`config.mk`:
```
export PLATFORM = asap7
export DESIGN_NAME = period_avg_filter
export DESIGN_NICKNAME = d
export VERILOG_FILES = /design/src/rtl/period_avg_pkg.sv /design/src/rtl/period_minmax_track.sv /design/src/rtl/period_avg_filter.sv
export SDC_FILE = /design/constraint.sdc
export NUM_CORES = 1
export LEC_CHECK = 0
export BUFFER_PORTS_ARGS = -buffer_cell BUFx2_ASAP7_75t_R
export CAP_MARGIN = 20
export CORE_MARGIN = 2.5
export CORE_UTILIZATION = 60
export CORNER = TC
export CTS_CLUSTER_SIZE = 28
export DETAILED_ROUTE_END_ITERATION = 10
export GPL_ROUTABILITY_DRIVEN = 0
export GPL_TIMING_DRIVEN = 1
export PLACE_DENSITY = 0.83
export SLEW_MARGIN = 30
export SYNTH_ARGS = -nofsm -noshare
export SYNTH_HDL_FRONTEND = slang
export SYNTH_SLANG_ARGS = --single-unit
```
`constraint.sdc`:
```
# times in ps, capacitances in fF
create_clock -name clk -period 430 [get_ports clk]
set_input_delay 21.5 -clock clk [delete_from_list [all_inputs] [get_ports clk]]
set_output_delay 21.5 -clock clk [all_outputs]
set_load 1 [all_outputs]
```
`src/rtl/period_avg_pkg.sv`:
```
// rtl/period_avg_pkg.sv - shared state type, default sizes and accumulator width helper for period_avg_filter
package period_avg_pkg;

  typedef enum logic [1:0] {
    IDLE  = 2'd0,
    ACCUM = 2'd1,
    HOLD  = 2'd2
  } state_t;

  localparam int DEF_WIDTH  = 16;
  localparam int DEF_LOG2_N = 3;
  localparam int DEF_DROP_W = 8;

  // Sum of 2^log2_n words of width bits can never exceed width+log2_n bits.
  function automatic int acc_width(input int width, input int log2_n);
    return width + log2_n;
  endfunction

endpackage

```
`src/rtl/period_minmax_track.sv`:
```
// rtl/period_minmax_track.sv - running min/max register pair for one averaging window
module period_minmax_track
  import period_avg_pkg::*;
#(
  parameter int WIDTH = DEF_WIDTH
) (
  input  logic             clk,
  input  logic             rst,
  input  logic             load_first,
  input  logic             update,
  input  logic [WIDTH-1:0] data,
  output logic [WIDTH-1:0] min,
  output logic [WIDTH-1:0] max
);

  always_ff @(posedge clk) begin
    if (rst) begin
      min <= '0;
      max <= '0;
    end else if (load_first) begin
      min <= data;
      max <= data;
    end else if (update) begin
      if (data < min) min <= data;
      if (data > max) max <= data;
    end
  end

endmodule

```
`src/rtl/period_avg_filter.sv`:
```
// rtl/period_avg_filter.sv - windowed mean of meter counts with drop counter and no-signal flag
// Define PERIOD_AVG_MINMAX_EN to add the min_data/max_data window outputs.
module period_avg_filter
  import period_avg_pkg::*;
#(
  parameter int WIDTH  = DEF_WIDTH,
  parameter int LOG2_N = DEF_LOG2_N,
  parameter int DROP_W = DEF_DROP_W
) (
  input  logic              clk,
  input  logic              rst,
  input  logic              meas_valid,
  input  logic [WIDTH-1:0]  meas_data,
  input  logic              sw_clear,
  output logic              avg_valid,
  input  logic              avg_ready,
  output logic [WIDTH-1:0]  avg_data,
`ifdef PERIOD_AVG_MINMAX_EN
  output logic [WIDTH-1:0]  min_data,
  output logic [WIDTH-1:0]  max_data,
`endif
  output logic [DROP_W-1:0] drop_cnt,
  output logic              no_signal
);

  localparam int ACC_W = acc_width(WIDTH, LOG2_N);
  localparam int CNT_W = LOG2_N + 1;
  localparam logic [CNT_W-1:0] N_CNT     = CNT_W'(2 ** LOG2_N);
  localparam logic [CNT_W-1:0] ZRUN_LAST = N_CNT - CNT_W'(1);

  state_t           state, state_nxt;
  logic [ACC_W-1:0] acc, acc_nxt;
  logic [CNT_W-1:0] cnt, cnt_nxt;
  logic [CNT_W-1:0] zero_run;
  logic             clr, nz, zs, hs;
  logic             accept, first, drop, done;

  assign clr = rst | sw_clear;
  assign nz  = meas_valid && (meas_data != '0);
  assign zs  = meas_valid && (meas_data == '0);
  assign hs  = avg_valid && avg_ready;

  always_ff @(posedge clk) begin
    if (clr) state <= IDLE;
    else     state <= state_nxt;
  end

  always_comb begin
    state_nxt = state;
    accept    = 1'b0;
    first     = 1'b0;
    drop      = 1'b0;
    case (state)
      IDLE: begin
        accept = nz;
        first  = nz;
      end
      ACCUM: accept = nz;
      HOLD: begin
        // A sample arriving with the handshake opens the next window instead of being lost.
        if (hs) begin
          state_nxt = IDLE;
          accept    = nz;
          first     = nz;
        end else begin
          drop = nz;
        end
      end
      default: state_nxt = IDLE;
    endcase
    cnt_nxt = first ? CNT_W'(1) : cnt + CNT_W'(1);
    acc_nxt = first ? ACC_W'(meas_data) : acc + ACC_W'(meas_data);
    done    = accept && (cnt_nxt == N_CNT);
    if (accept) state_nxt = done ? HOLD : ACCUM;
  end

  always_ff @(posedge clk) begin
    if (clr) begin
      acc       <= '0;
      cnt       <= '0;
      zero_run  <= '0;
      avg_valid <= 1'b0;
      avg_data  <= '0;
      drop_cnt  <= '0;
    end else begin
      if (accept) begin
        acc <= acc_nxt;
        cnt <= cnt_nxt;
      end
      if (done) begin
        avg_valid <= 1'b1;
        avg_data  <= acc_nxt[LOG2_N +: WIDTH];
      end else if (hs) begin
        avg_valid <= 1'b0;
      end
      if (drop && (drop_cnt != '1)) drop_cnt <= drop_cnt + DROP_W'(1);
      if (nz)                               zero_run <= '0;
      else if (zs && (zero_run != N_CNT))   zero_run <= zero_run + CNT_W'(1);
    end
  end

  // Soft clear leaves the loss-of-signal indication untouched.
  always_ff @(posedge clk) begin
    if (rst)                                      no_signal <= 1'b0;
    else if (!sw_clear && nz)                     no_signal <= 1'b0;
    else if (!sw_clear && zs && zero_run >= ZRUN_LAST) no_signal <= 1'b1;
  end

`ifdef PERIOD_AVG_MINMAX_EN
  logic [WIDTH-1:0] trk_min, trk_max, win_min, win_max;

  period_minmax_track #(.WIDTH(WIDTH)) u_minmax (
    .clk        (clk),
    .rst        (clr),
    .load_first (accept && first),
    .update     (accept && !first),
    .data       (meas_data),
    .min        (trk_min),
    .max        (trk_max)
  );

  // Fold the completing sample in so the published extrema cover the whole window.
  always_comb begin
    win_min = first ? meas_data : ((meas_data < trk_min) ? meas_data : trk_min);
    win_max = first ? meas_data : ((meas_data > trk_max) ? meas_data : trk_max);
  end

  always_ff @(posedge clk) begin
    if (clr) begin
      min_data <= '0;
      max_data <= '0;
    end else if (done) begin
      min_data <= win_min;
      max_data <= win_max;
    end
  end
`endif

endmodule

```
# Yosys cells after proc, flatten, opt, wreduce, memory -nomap -nowiden
# Index checks and enable logic that the tools add are counted.
# word_totals
memories,0
register_bits,55
ram_bits,0
romBits,0
wordCells,52
latchBits,0
# op_classes
mul,0
shift,0
bitwise,1
n_lt_le_gt_ge,1
n_eq_ne,7
muxes,13
n_reduce_logical,18
n_div,0
n_addsub,4
# ops
cell,n
adder 19 x 16 -> 19 bit,1
2-to-1 mux 19 bit,1
logical NOT 16 bit,1
nonzero test 16 bit,1
logical AND 1 bit,9
"adder 4 x 1 -> 4 bit, second input constant",2
"adder 8 x 1 -> 8 bit, second input constant",1
"inequality test 8 bit, second input constant",1
2-to-1 mux 2 bit,3
OR reduction 2 bit,3
2-to-1 mux 1 bit,5
"== test 4 bit, second input constant",1
"greater-or-equal comparator 4 x 3 -> 1 bit, second input constant",1
2-to-1 mux 4 bit,1
"inequality test 4 bit, second input constant",1
one-hot mux 1 bit (2 select lines),2
one-hot mux 2 bit (2 select lines),1
"inequality test 3 bit, second input constant",1
"== test 2 x 1 -> 1 bit, second input constant",1
"== test 2 bit, second input constant",1
logical NOT 2 bit,1
"inequality test 2 x 1 -> 1 bit, second input constant",1
AND reduction 2 bit,1
nonzero test 2 bit,1
2 further kinds,2

# Longest topological paths before layout
# Gate-level depths: netlist of run 1.
# depth
ltp_word,9
mapped_depth,12

# Worst setup path before layout of run 1
# No wires, ideal clock.
# synth_path
kind,register -> register
start,register acc[0]
end,register avg_data[9]
required_time_ps,409.7
path_slack_ps,40.2
path_stages_with_launch,12
t_arrival_ps,369.6
setup_time_ps,20.3
synth_period_minus_slack_ps,389.8
cell_sequence,DFFHQNx1 INVx1 AND2x2 FAx1 INVx1 AO22x1 OA211x2 NOR2x1 OA31x2 XNOR2x2 NAND3x1 AND3x1
# synth_between
elab_chain_cells,2
# synth_lines
item,line_no,source
from (decl),period_avg_filter.sv:32,"logic [ACC_W-1:0] acc, acc_nxt;"
from (signal assigned),period_avg_filter.sv:87,acc <= acc_nxt;
adder 19 x 16 -> 19 bit,period_avg_filter.sv:72,acc_nxt = first ? ACC_W'(meas_data) : acc + ACC_W'(meas_data);
2-to-1 mux 19 bit,period_avg_filter.sv:72,
to (signal assigned),period_avg_filter.sv:92,avg_data <= acc_nxt[LOG2_N +: WIDTH];
to (decl),period_avg_filter.sv:17,"output logic [WIDTH-1:0] avg_data,"
# Every way passes these cells.
# A chain may end at the register's enable or synchronous reset.

# Worst setup path in the final report of run 1
# Same ends and word-level chain as after synthesis.

==> out/qor.csv, run 1 <==
metric,value,unit
hold_viol_final,0,
post-route-drc-count,0,
cap_violations,0,
setup_ws,13.25,ps
yosysUniqueCellTypes,40,
finalSetupViolCount,0,
clk_latency,62,ps
drt_pass1_iterations,3,
grt_overflow,0,
core.rowCount,36,
grt_max_degree,35,
cp_max_fo,7,
dp_slack,17.70,ps
cp.required,480,ps
max-vdd-ir-drop,1912,µV
area_growth_syn_to_layout,9.440,%
finalWirelength,1.265,mm
drive_gt1_frac,0.3884,
multi_input_area,39.98,µm²
grt_pass1_vias,4244,
max-slew-margin-rel,0.4410,
cts.sinks,55,
fin_crit_sh,0.9692,
wire_per_inst,1.973,µm
ys_seq_elements,55,
crit_path_end,avg_data[9],
root_buffer,BUFx2,
r2r_end,avg_data[9],
initial_utilization,0.6281,
ys_seq_area_frac,0.2615,
fillers,553,
layout_min_cycle_time,416.7,ps
synth_nets,544,
postRouteAntennaNets,0,
num_io_pins,47,
antenna_cells,0,
path_clk_slew,55,ps
syn_avg_cell_area,0.1175,µm²
die_w,15.11,µm
power_leakage,60.82,nW
synth_xor_area_frac,0.08654,
outcome,completed,
dr_total_vias,4784,
io_buffer_count,46,
htree_levels,2,
r2r_slack,13,ps
drt-initial-drc-count,171,
yosys.area_share.simple,0.2815,
viasPerCell,7.463,
cts_tree,built,
tightest_slew,178.9,ps
yosysWarnings,1,
dp_hpwl,972.8,µm
fmax,2.400,GHz
r2r-start,acc[0],
cts_resized,0,
ys_async_sr_fraction,0,
cp.arrival,467,ps
synthCells,522,
synth_comb_area_leader,simple AND/OR/NAND/NOR gates,
clockBufferDepth,2,
synth_fa_ha_area_frac,0.01617,
cts_buffers,5,
core_area,97.63,µm²
synth_area,61.32,µm²
finalMaxSlewViolations,0,
track_usage,0.06604,
die-area,228.3,µm²
holdCritStartpoint,meas_valid,
hold_path.class,in -> reg,
power.density,4481,nW/µm²
critPathKind,reg -> reg,
synthFlopType,DFFHQNx1,
cp-startpoint,acc[0],
reg2regPathDepth,11,
critPathLaunchType,flop,
tns,0,ps
cp-end-kind,flop,
synth-compound-area-share,0.2677,
die_y,15.11,µm
rsz0062_at_grt,false,
final_nets,590,
grt_pass1_wl,2.055,mm
clock_skew,7.345,ps
ff_latch_area,16.04,µm²
worst max-delay path: stages (launching register included):
cell and delay [ps]:
DFFHQNx1 63, INVx1 18, AND2x2 27, FAx1 30, INVx1 26, AO22x1 38, OA211x2 37, NOR2x1 33
OA31x2 46, XNOR2x2 41, NAND3x1 18, AND3x1 27
layer usage:
layer,share of wire,global-route usage,routed length [µm],up-vias
M1,-,-,-,1905
M4,0.10,0.01753,127,32
M6,0,0,0,0
M5,0.024,0.01277,30,0
M7,0,0,0,-
M3,0.47,0.1282,600,283
M2,0.40,0.1600,507,2564
Yosys cell counts, types with 10 or more instances:
master / n / area, µm²
NOR2x1: 17 / 1.487
AND2x2: 32 / 2.799
OAI21x1: 18 / 2.100
AO21x1: 19 / 1.662
OA211x2: 13 / 1.516
AO22x1: 11 / 1.443
AO32x1: 10 / 1.166
OR3x1: 24 / 2.100
DFFHQNx1: 55 / 16.04
OR2x2: 20 / 1.750
AND3x1: 24 / 2.100
AOI21x1: 12 / 1.400
OR4x1: 18 / 1.837
BUFx2: 22 / 1.604
XNOR2x2: 29 / 4.651
NAND2x1: 31 / 2.712
INVx1: 72 / 3.149
AND4x1: 11 / 1.123
OA21x2: 36 / 3.674
metrics by stage:
step | std cells | total power, mW | hold slack [ps] | util | cell area (µm²)
floorplan | 522 | 0.2248 | 37.92 | - | 61.32
global placement | 621 | 0.2351 | 51.86 | 0.6697 | 65.38
detailed placement | 621 | 0.2361 | 53.24 | 0.6697 | 65.38
CTS | 639 | 0.2999 | 2.741 | 0.6856 | 66.94
global route | 641 | 0.3087 | 1.263 | 0.6874 | 67.11
finish | 641 | 0.3007 | 4.107 | 0.6874 | 67.11
final cells by class:
| type | instances | area share |
|---|---|---|
| inverters | 73 | 0.04779 |
| well taps | 72 | 0.03128 |
| flip-flops and latches | 55 | 0.2390 |
| repair buffers | 66 | 0.07386 |
| multi-input cells | 367 | 0.5957 |
| clock buffers | 6 | 0.006517 |
| clock inverters | 2 | 0.005866 |
registers in the layout (all words and copies together) (netlist names):
signal and cells:
drop_cnt 8, avg_data 16, acc 19, no_signal 1
zero_run 4, avg_valid 1, state 2, cnt 4
what timing repair did:
item,4_1_cts,5_1_grt
setup buffers,0,2
hold endpoints to repair,11,0
hold buffers,10,0
setup endpoints to repair,0,1
power by group:
part | switching (mW) | leakage, nW | total, mW | internal (mW)
clock network | 0.0517 | 0.628 | 0.0689 | 0.0172
logic | 0.0412 | 48.1 | 0.0759 | 0.0346
registers | 0.00328 | 12.1 | 0.156 | 0.153
cells by family (layout without fill, tap and decap cells):
| kind of cell | Yosys count | count (layout) |
|---|---|---|
| buffers and inverters | 100 | 147 |
| xor gates and xnor gates | 33 | 33 |
| adders and majority gates | 7 | 7 |
| AOI/OAI and AO/OA | 139 | 139 |
| DFF | 55 | 55 |
| and+or+nand+nor | 188 | 188 |
cell usage in the layout, fill, tap and decap left out, types with 3 or more instances in the layout:
master | Yosys | layout
AO32x1 | 10 | 10
AO21x1 | 19 | 19
INVx1 | 72 | 72
NOR2x1 | 17 | 17
AOI211x1 | 6 | 6
OAI22x1 | 3 | 3
NAND2x1 | 31 | 31
XOR2x2 | 3 | 3
OAI21x1 | 18 | 18
OR3x1 | 24 | 24
OR4x1 | 18 | 18
OR2x2 | 20 | 20
OA21x2 | 36 | 36
BUFx3 | 4 | 10
AND4x1 | 11 | 11
AND2x2 | 32 | 32
AND3x1 | 24 | 24
XNOR2x2 | 29 | 29
AO22x1 | 11 | 11
OA211x2 | 13 | 13
DFFHQNx1 | 55 | 55
AND5x1 | 6 | 6
AO221x1 | 5 | 5
AOI21x1 | 12 | 12
BUFx2 | 22 | 62
MAJx2 | 6 | 6
how the worst min path moves through the flow:
| stage | depth (start not counted) | slack [ps] | to |
|---|---|---|---|
| 6_report | 4 | 4 | zero_run[0] |
| 5_1_grt | 4 | 1 | zero_run[1] |
| 4_1_cts | 4 | 3 | zero_run[0] |
| 3_5_place_dp | 1 | 53 | avg_data[13] |
| 3_3_place_gp | 1 | 52 | avg_data[13] |
| 2_1_floorplan | 2 | 38 | avg_valid |
Power figures use the tool's default switching activity.
==> inputs of run 2 (changes only) <==
--- a/config.mk
+++ b/config.mk
@@ -8,13 +8,13 @@
 export BUFFER_PORTS_ARGS = -buffer_cell BUFx2_ASAP7_75t_R
 export CAP_MARGIN = 20
 export CORE_MARGIN = 2.5
-export CORE_UTILIZATION = 60
+export CORE_UTILIZATION = 65
 export CORNER = TC
 export CTS_CLUSTER_SIZE = 28
 export DETAILED_ROUTE_END_ITERATION = 10
 export GPL_ROUTABILITY_DRIVEN = 0
 export GPL_TIMING_DRIVEN = 1
-export PLACE_DENSITY = 0.83
+export PLACE_DENSITY = 0.89
 export SLEW_MARGIN = 30
 export SYNTH_ARGS = -nofsm -noshare
 export SYNTH_HDL_FRONTEND = slang
==> constraint.sdc (replaced) <==
# times in ps, capacitances in fF
create_clock -name clk -period 500 [get_ports clk]
set_input_delay 25 -clock clk [delete_from_list [all_inputs] [get_ports clk]]
set_output_delay 25 -clock clk [all_outputs]
set_load 1 [all_outputs]
==> run 2 against run 1 <==
Against the previous run:
- clock-buffer cell count up 1
- flip-flop and latch count stayed put
- core utilization is 3.7 points higher
- combinational power shrank 15%
- final cell count fell by 1.7%
- design area shrank 1.3%
- critical path type unchanged
- global-route usage grew 0.34 points
- sequential share of layout area is 0.33 points higher
==> out/qor.csv, run 2 (synthesis gave the netlist of run 1 again) <==
metric,value,unit
die-area,216.5,µm²
finalMaxSlewViolations,0,
tightest_slew,179.1,ps
antenna_cells,0,
outcome,completed,
fmax,2.363,GHz
clk_latency,61,ps
finalSetupViolCount,0,
cts.sinks,55,
max-vdd-ir-drop,1518,µV
critPathKind,reg -> reg,
top_register,acc,
clock_skew,6.723,ps
grt_pass1_vias,4339,
cts_tree,built,
hold_path.class,in -> reg,
initial_utilization,0.6713,
slowest_delay,63,ps
power.density,3905,nW/µm²
fin_crit_sh,0.8465,
cp-end-kind,flop,
critPathLaunchType,flop,
layout_min_cycle_time,423.3,ps
largest_reg_flops,19,
drive_gt1_frac,0.3786,
grt_overflow,0,
design_area,66.21,µm²
finalWirelength,1.278,mm
grt_pass1_wl,2.036,mm
hold_viol_final,0,
drt_pass1_iterations,4,
path_clk_slew,52,ps
grt_max_degree,36,
viasPerCell,7.638,
htree_levels,2,
cp.required,548,ps
die_y,14.71,µm
clockBufferDepth,2,
mostFrequentLayoutCell,INVx1,
wire_per_inst,2.029,µm
dp_hpwl,995,µm
dr_total_vias,4812,
core.rowCount,35,
placed_area,65.11,µm²
cp.arrival,471,ps
core_area,91.34,µm²
die_w,14.71,µm
io_buffer_count,46,
postCtsSetupBuffers,0,
final_nets,581,
area_growth_syn_to_layout,7.966,%
max-slew-margin-rel,0.4404,
layout_common_cells,"INVx1, BUFx2, DFFHQNx1",
cap_violations,0,
num_io_pins,47,
top_regs,"acc: 19 flops, avg_data: 16 flops, drop_cnt: 8 flops",
path_common_cell,INVx1,
cts_buffers,5,
postRouteAntennaNets,0,
root_buffer,BUFx2,
post-route-drc-count,0,
drt-initial-drc-count,76,
track_usage,0.06949,
tns,0,ps
cp_max_fo,7,
rsz0062_at_grt,false,
path_cells,INVx1 -> AND2x2 -> FAx1 -> INVx1 -> AO22x1 -> OA211x2 -> NOR2x1 -> OA31x2 -> XNOR2x2 -> NAND3x1 -> AND3x1,
power_leakage,59.98,nW
cp_slowest_cell,DFFHQNx1,
final_util,0.7248,
fillers,498,
[run 2: cell count changes in the layout (fill, tap and decap cells not counted), sizes merged]
cell     before  now
BUF          72   64
CKINVDC       1    0
[run 2: power by group]
part	switching (mW)	internal [mW]	total [mW]	leakage, nW
logic	0.0354	0.0288	0.0643	47.2
clock network	0.0430	0.0173	0.0602	0.674
registers	0.00277	0.131	0.134	12.1
total	0.0811	0.177	0.259	60.0
[run 2: final cells by class]
cell class              instances  area [µm²]  area share
clock buffers                   7      0.5540    0.008368
clock inverters                 1      0.1021    0.001542
multi-input cells             367       39.98      0.6038
well taps                      70       2.041     0.03083
repair buffers                 57       4.287     0.06474
flip-flops and latches         55       16.04      0.2422
inverters                      73       3.208     0.04845
[run 2: final timing paths]
check	cells after the start	from	slack (ps)	end
max	11	acc[0]	77	avg_data[9]
min	3	rst	3	no_signal
max reg2reg	11	acc[0]	77	avg_data[9]
min reg2reg	1	avg_data[13]	52	avg_data[13]
[run 2: worst max-delay path, delay by kind of cell, from the launching register on]
family                   cells  cell delay [ps]
AO/OA/AOI/OAI                3              127
AND/OR/NAND/NOR              4              103
flip-flops                   1               63
buffers and inverters        2               43
XOR/XNOR                     1               42
adder cells (fa/ha/maj)      1               30
[run 2: through the flow]
step	power (mW)	setup WS [ps]	hold WS, ps	std cells
after global routing	0.2643	65.94	2.070	630
after global placement	0.2017	98.25	51.69	616
after detailed placement	0.2027	87.29	53.26	616
after floorplan	0.1933	110.2	41.42	522
after CTS	0.2582	81.04	3.270	630
final	0.2586	76.74	2.525	630
[run 2: what timing repair did]
| item | CTS | global route |
|---|---|---|
| hold endpoints to repair | 9 | 0 |
| gates resized for setup | 0 | 0 |
| hold buffers | 6 | 0 |
[run 2: per-layer routing]
| layer | routed length [µm] | track usage |
|---|---|---|
| M7 | 0 | 0 |
| M2 | 464 | 0.1580 |
| M6 | 0 | 0 |
| M3 | 607 | 0.1413 |
| M4 | 167 | 0.02151 |
| M5 | 39 | 0.01460 |
==> inputs of run 3 (changes only) <==
--- a/config.mk
+++ b/config.mk
@@ -8,13 +8,13 @@
 export BUFFER_PORTS_ARGS = -buffer_cell BUFx2_ASAP7_75t_R
 export CAP_MARGIN = 20
 export CORE_MARGIN = 2.5
-export CORE_UTILIZATION = 65
+export CORE_UTILIZATION = 60
 export CORNER = TC
 export CTS_CLUSTER_SIZE = 28
 export DETAILED_ROUTE_END_ITERATION = 10
 export GPL_ROUTABILITY_DRIVEN = 0
 export GPL_TIMING_DRIVEN = 1
-export PLACE_DENSITY = 0.89
+export PLACE_DENSITY = 0.83
 export SLEW_MARGIN = 30
 export SYNTH_ARGS = -nofsm -noshare
 export SYNTH_HDL_FRONTEND = slang
==> constraint.sdc (replaced) <==
# times in ps, capacitances in fF
create_clock -name clk -period 410 [get_ports clk]
set_input_delay 20.5 -clock clk [delete_from_list [all_inputs] [get_ports clk]]
set_output_delay 20.5 -clock clk [all_outputs]
set_load 1 [all_outputs]
==> run 3 against run 2 <==
Against the previous run:
- flip-flop and latch count stayed put
- clock power is 68% higher
- fmax is 6.1% higher
- register-to-register slack worse by 66 ps
- global-route usage is 0.41 points lower
- non-clock buffer count is 8 higher
- core utilization is 3.5 points lower
- clock skew is 1.5 ps higher
- sequential share of layout area is 0.40 points lower
==> out/qor.csv, run 3 (synthesis gave the netlist of run 1 again) <==
metric,value,unit
outcome,completed,
holdCritStartpoint,meas_data[9],
antenna_cells,0,
crit_path_end,avg_data[9],
die-area,228.3,µm²
dp_hpwl,982.6,µm
slowest_delay,63,ps
top_regs,"acc: 19 flops, avg_data: 16 flops, drop_cnt: 8 flops",
area_growth_syn_to_layout,9.773,%
hold_viol_final,0,
reg2regPathDepth,11,
viasPerCell,7.538,
cts_tree,built,
critPathLaunchType,flop,
drt-m2-wl,487,µm
m4_length,146,µm
max-vdd-ir-drop,2011,µV
clk_latency,63,ps
dr_wl_m3,608,µm
power.density,5116,nW/µm²
cts.sinks,55,
die_y,15.11,µm
drive_gt1_frac,0.3891,
cp.required,461,ps
cts_buffers,5,
mostFrequentLayoutCell,INVx1,
path_clk_slew,51,ps
design_area,67.32,µm²
finalNonFillerCells,640,
r2r_slack,11,ps
cp-end-kind,flop,
max-slew-margin-rel,0.5172,
p_sw,0.09898,mW
htree_levels,2,
num_io_pins,47,
clock_power_share,0.294,
io_buffer_count,46,
finalWirelength,1.283,mm
fmax,2.507,GHz
p_sw_frac,0.2874,
post-route-drc-count,0,
r2r-start,acc[0],
fin_crit_sh,0.9729,
power_leakage,61.75,nW
root_buffer,BUFx2,
cp-startpoint,acc[0],
critPathKind,reg -> reg,
cp.arrival,450,ps
cp_max_fo,6,
grt_pass1_vias,4233,
finalMaxSlewViolations,0,
pwr-share-comb,0.231,
power,0.3444,mW
core_area,97.63,µm²
postRouteAntennaNets,0,
layout_common_cells,"INVx1, BUFx2, DFFHQNx1",
track_usage,0.06537,
finalSetupViolCount,0,
layout_min_cycle_time,398.9,ps
cp_slowest_cell,DFFHQNx1,
placed_area,65.46,µm²
holdWs,1.607,ps
path_cells,INVx1 -> AND2x2 -> FAx1 -> INVx1 -> AO22x2 -> OA211x2 -> NOR2x1 -> OA31x2 -> XNOR2x2 -> NAND3x1 -> AND3x1,
drt-initial-drc-count,152,
path_common_cell,INVx1,
cap_violations,0,
hold_path.class,in -> reg,
drt_pass1_iterations,4,
fillers,543,
p_int,0.2454,mW
initial_utilization,0.6281,
dp_cells,622,
grt_pass1_wl,2.017,mm
tns,0,ps
top_register,acc,
clockBufferDepth,2,
die_w,15.11,µm
wire_per_inst,2.005,µm
grt_max_degree,35,
tightest_slew,154.5,ps
clock_skew,8.175,ps
largest_reg_flops,19,
core.rowCount,36,
ff_latch_area,16.04,µm²
multi_input_area,39.99,µm²
sequentialPowerShare,0.475,
r2r_end,avg_data[9],
final_nets,589,
dr_total_vias,4824,
grt_overflow,0,
[run 3: what timing repair did]
action / CTS / global route
endpoints found under the hold margin: 10 / 0
gates resized for setup: 0 / 1
setup endpoints to repair: 0 / 2
setup buffers: 0 / 2
hold buffers: 8 / 0
[run 3: stage by stage]
step / utilization / worst slack (ps)
2_1_floorplan: - / 20.15
3_3_place_gp: 0.6706 / 23.12
3_5_place_dp: 0.6706 / 15.99
4_1_cts: 0.6876 / 10.87
5_1_grt: 0.6895 / -0.06092
6_report: 0.6895 / 11.11
[run 3: worst max-delay path, delay by kind of cell (launching register included)]
kind	cells	cell delay, ps
and+or+nand+nor	4	93
xor gates and xnor gates	1	41
DFF	1	63
adders and majority gates	1	32
buffers and inverters	2	44
AOI/OAI and AO/OA	3	113
[run 3: metal layers]
| metal | global-route usage | vias up | part of all wire |
|---|---|---|---|
| M7 | 0 | - | 0 |
| M5 | 0.01592 | 0 | 0.032 |
| M4 | 0.02252 | 44 | 0.11 |
| M2 | 0.1505 | 2567 | 0.38 |
| M1 | - | 1903 | - |
| M3 | 0.1273 | 310 | 0.47 |
| M6 | 0 | 0 | 0 |
[run 3: worst min path at each step]
stage / end / slack, ps / cells after the start
floorplan: avg_valid / 37 / 2
global placement: avg_data[13] / 52 / 1
detailed placement: avg_data[14] / 52 / 1
CTS: acc[9] / 1 / 4
global route: acc[10] / 1 / 3
finish: acc[9] / 2 / 4
[run 3: power groups by stage]
stage | logic, mW | clock network (mW) | registers (mW)
after floorplan | 0.0659 | 0 | 0.170
after global placement | 0.0760 | 0 | 0.171
after detailed placement | 0.0770 | 0 | 0.171
after CTS | 0.0785 | 0.102 | 0.163
after global routing | 0.0829 | 0.106 | 0.164
final | 0.0796 | 0.101 | 0.163
[run 3: cell type report]
cell class	instances	share of cell area
inverter	73	0.04765
multi-input combinational	367	0.5941
sequential	55	0.2382
timing repair buffer	65	0.07277
clock buffer	8	0.01603
tap	72	0.03119
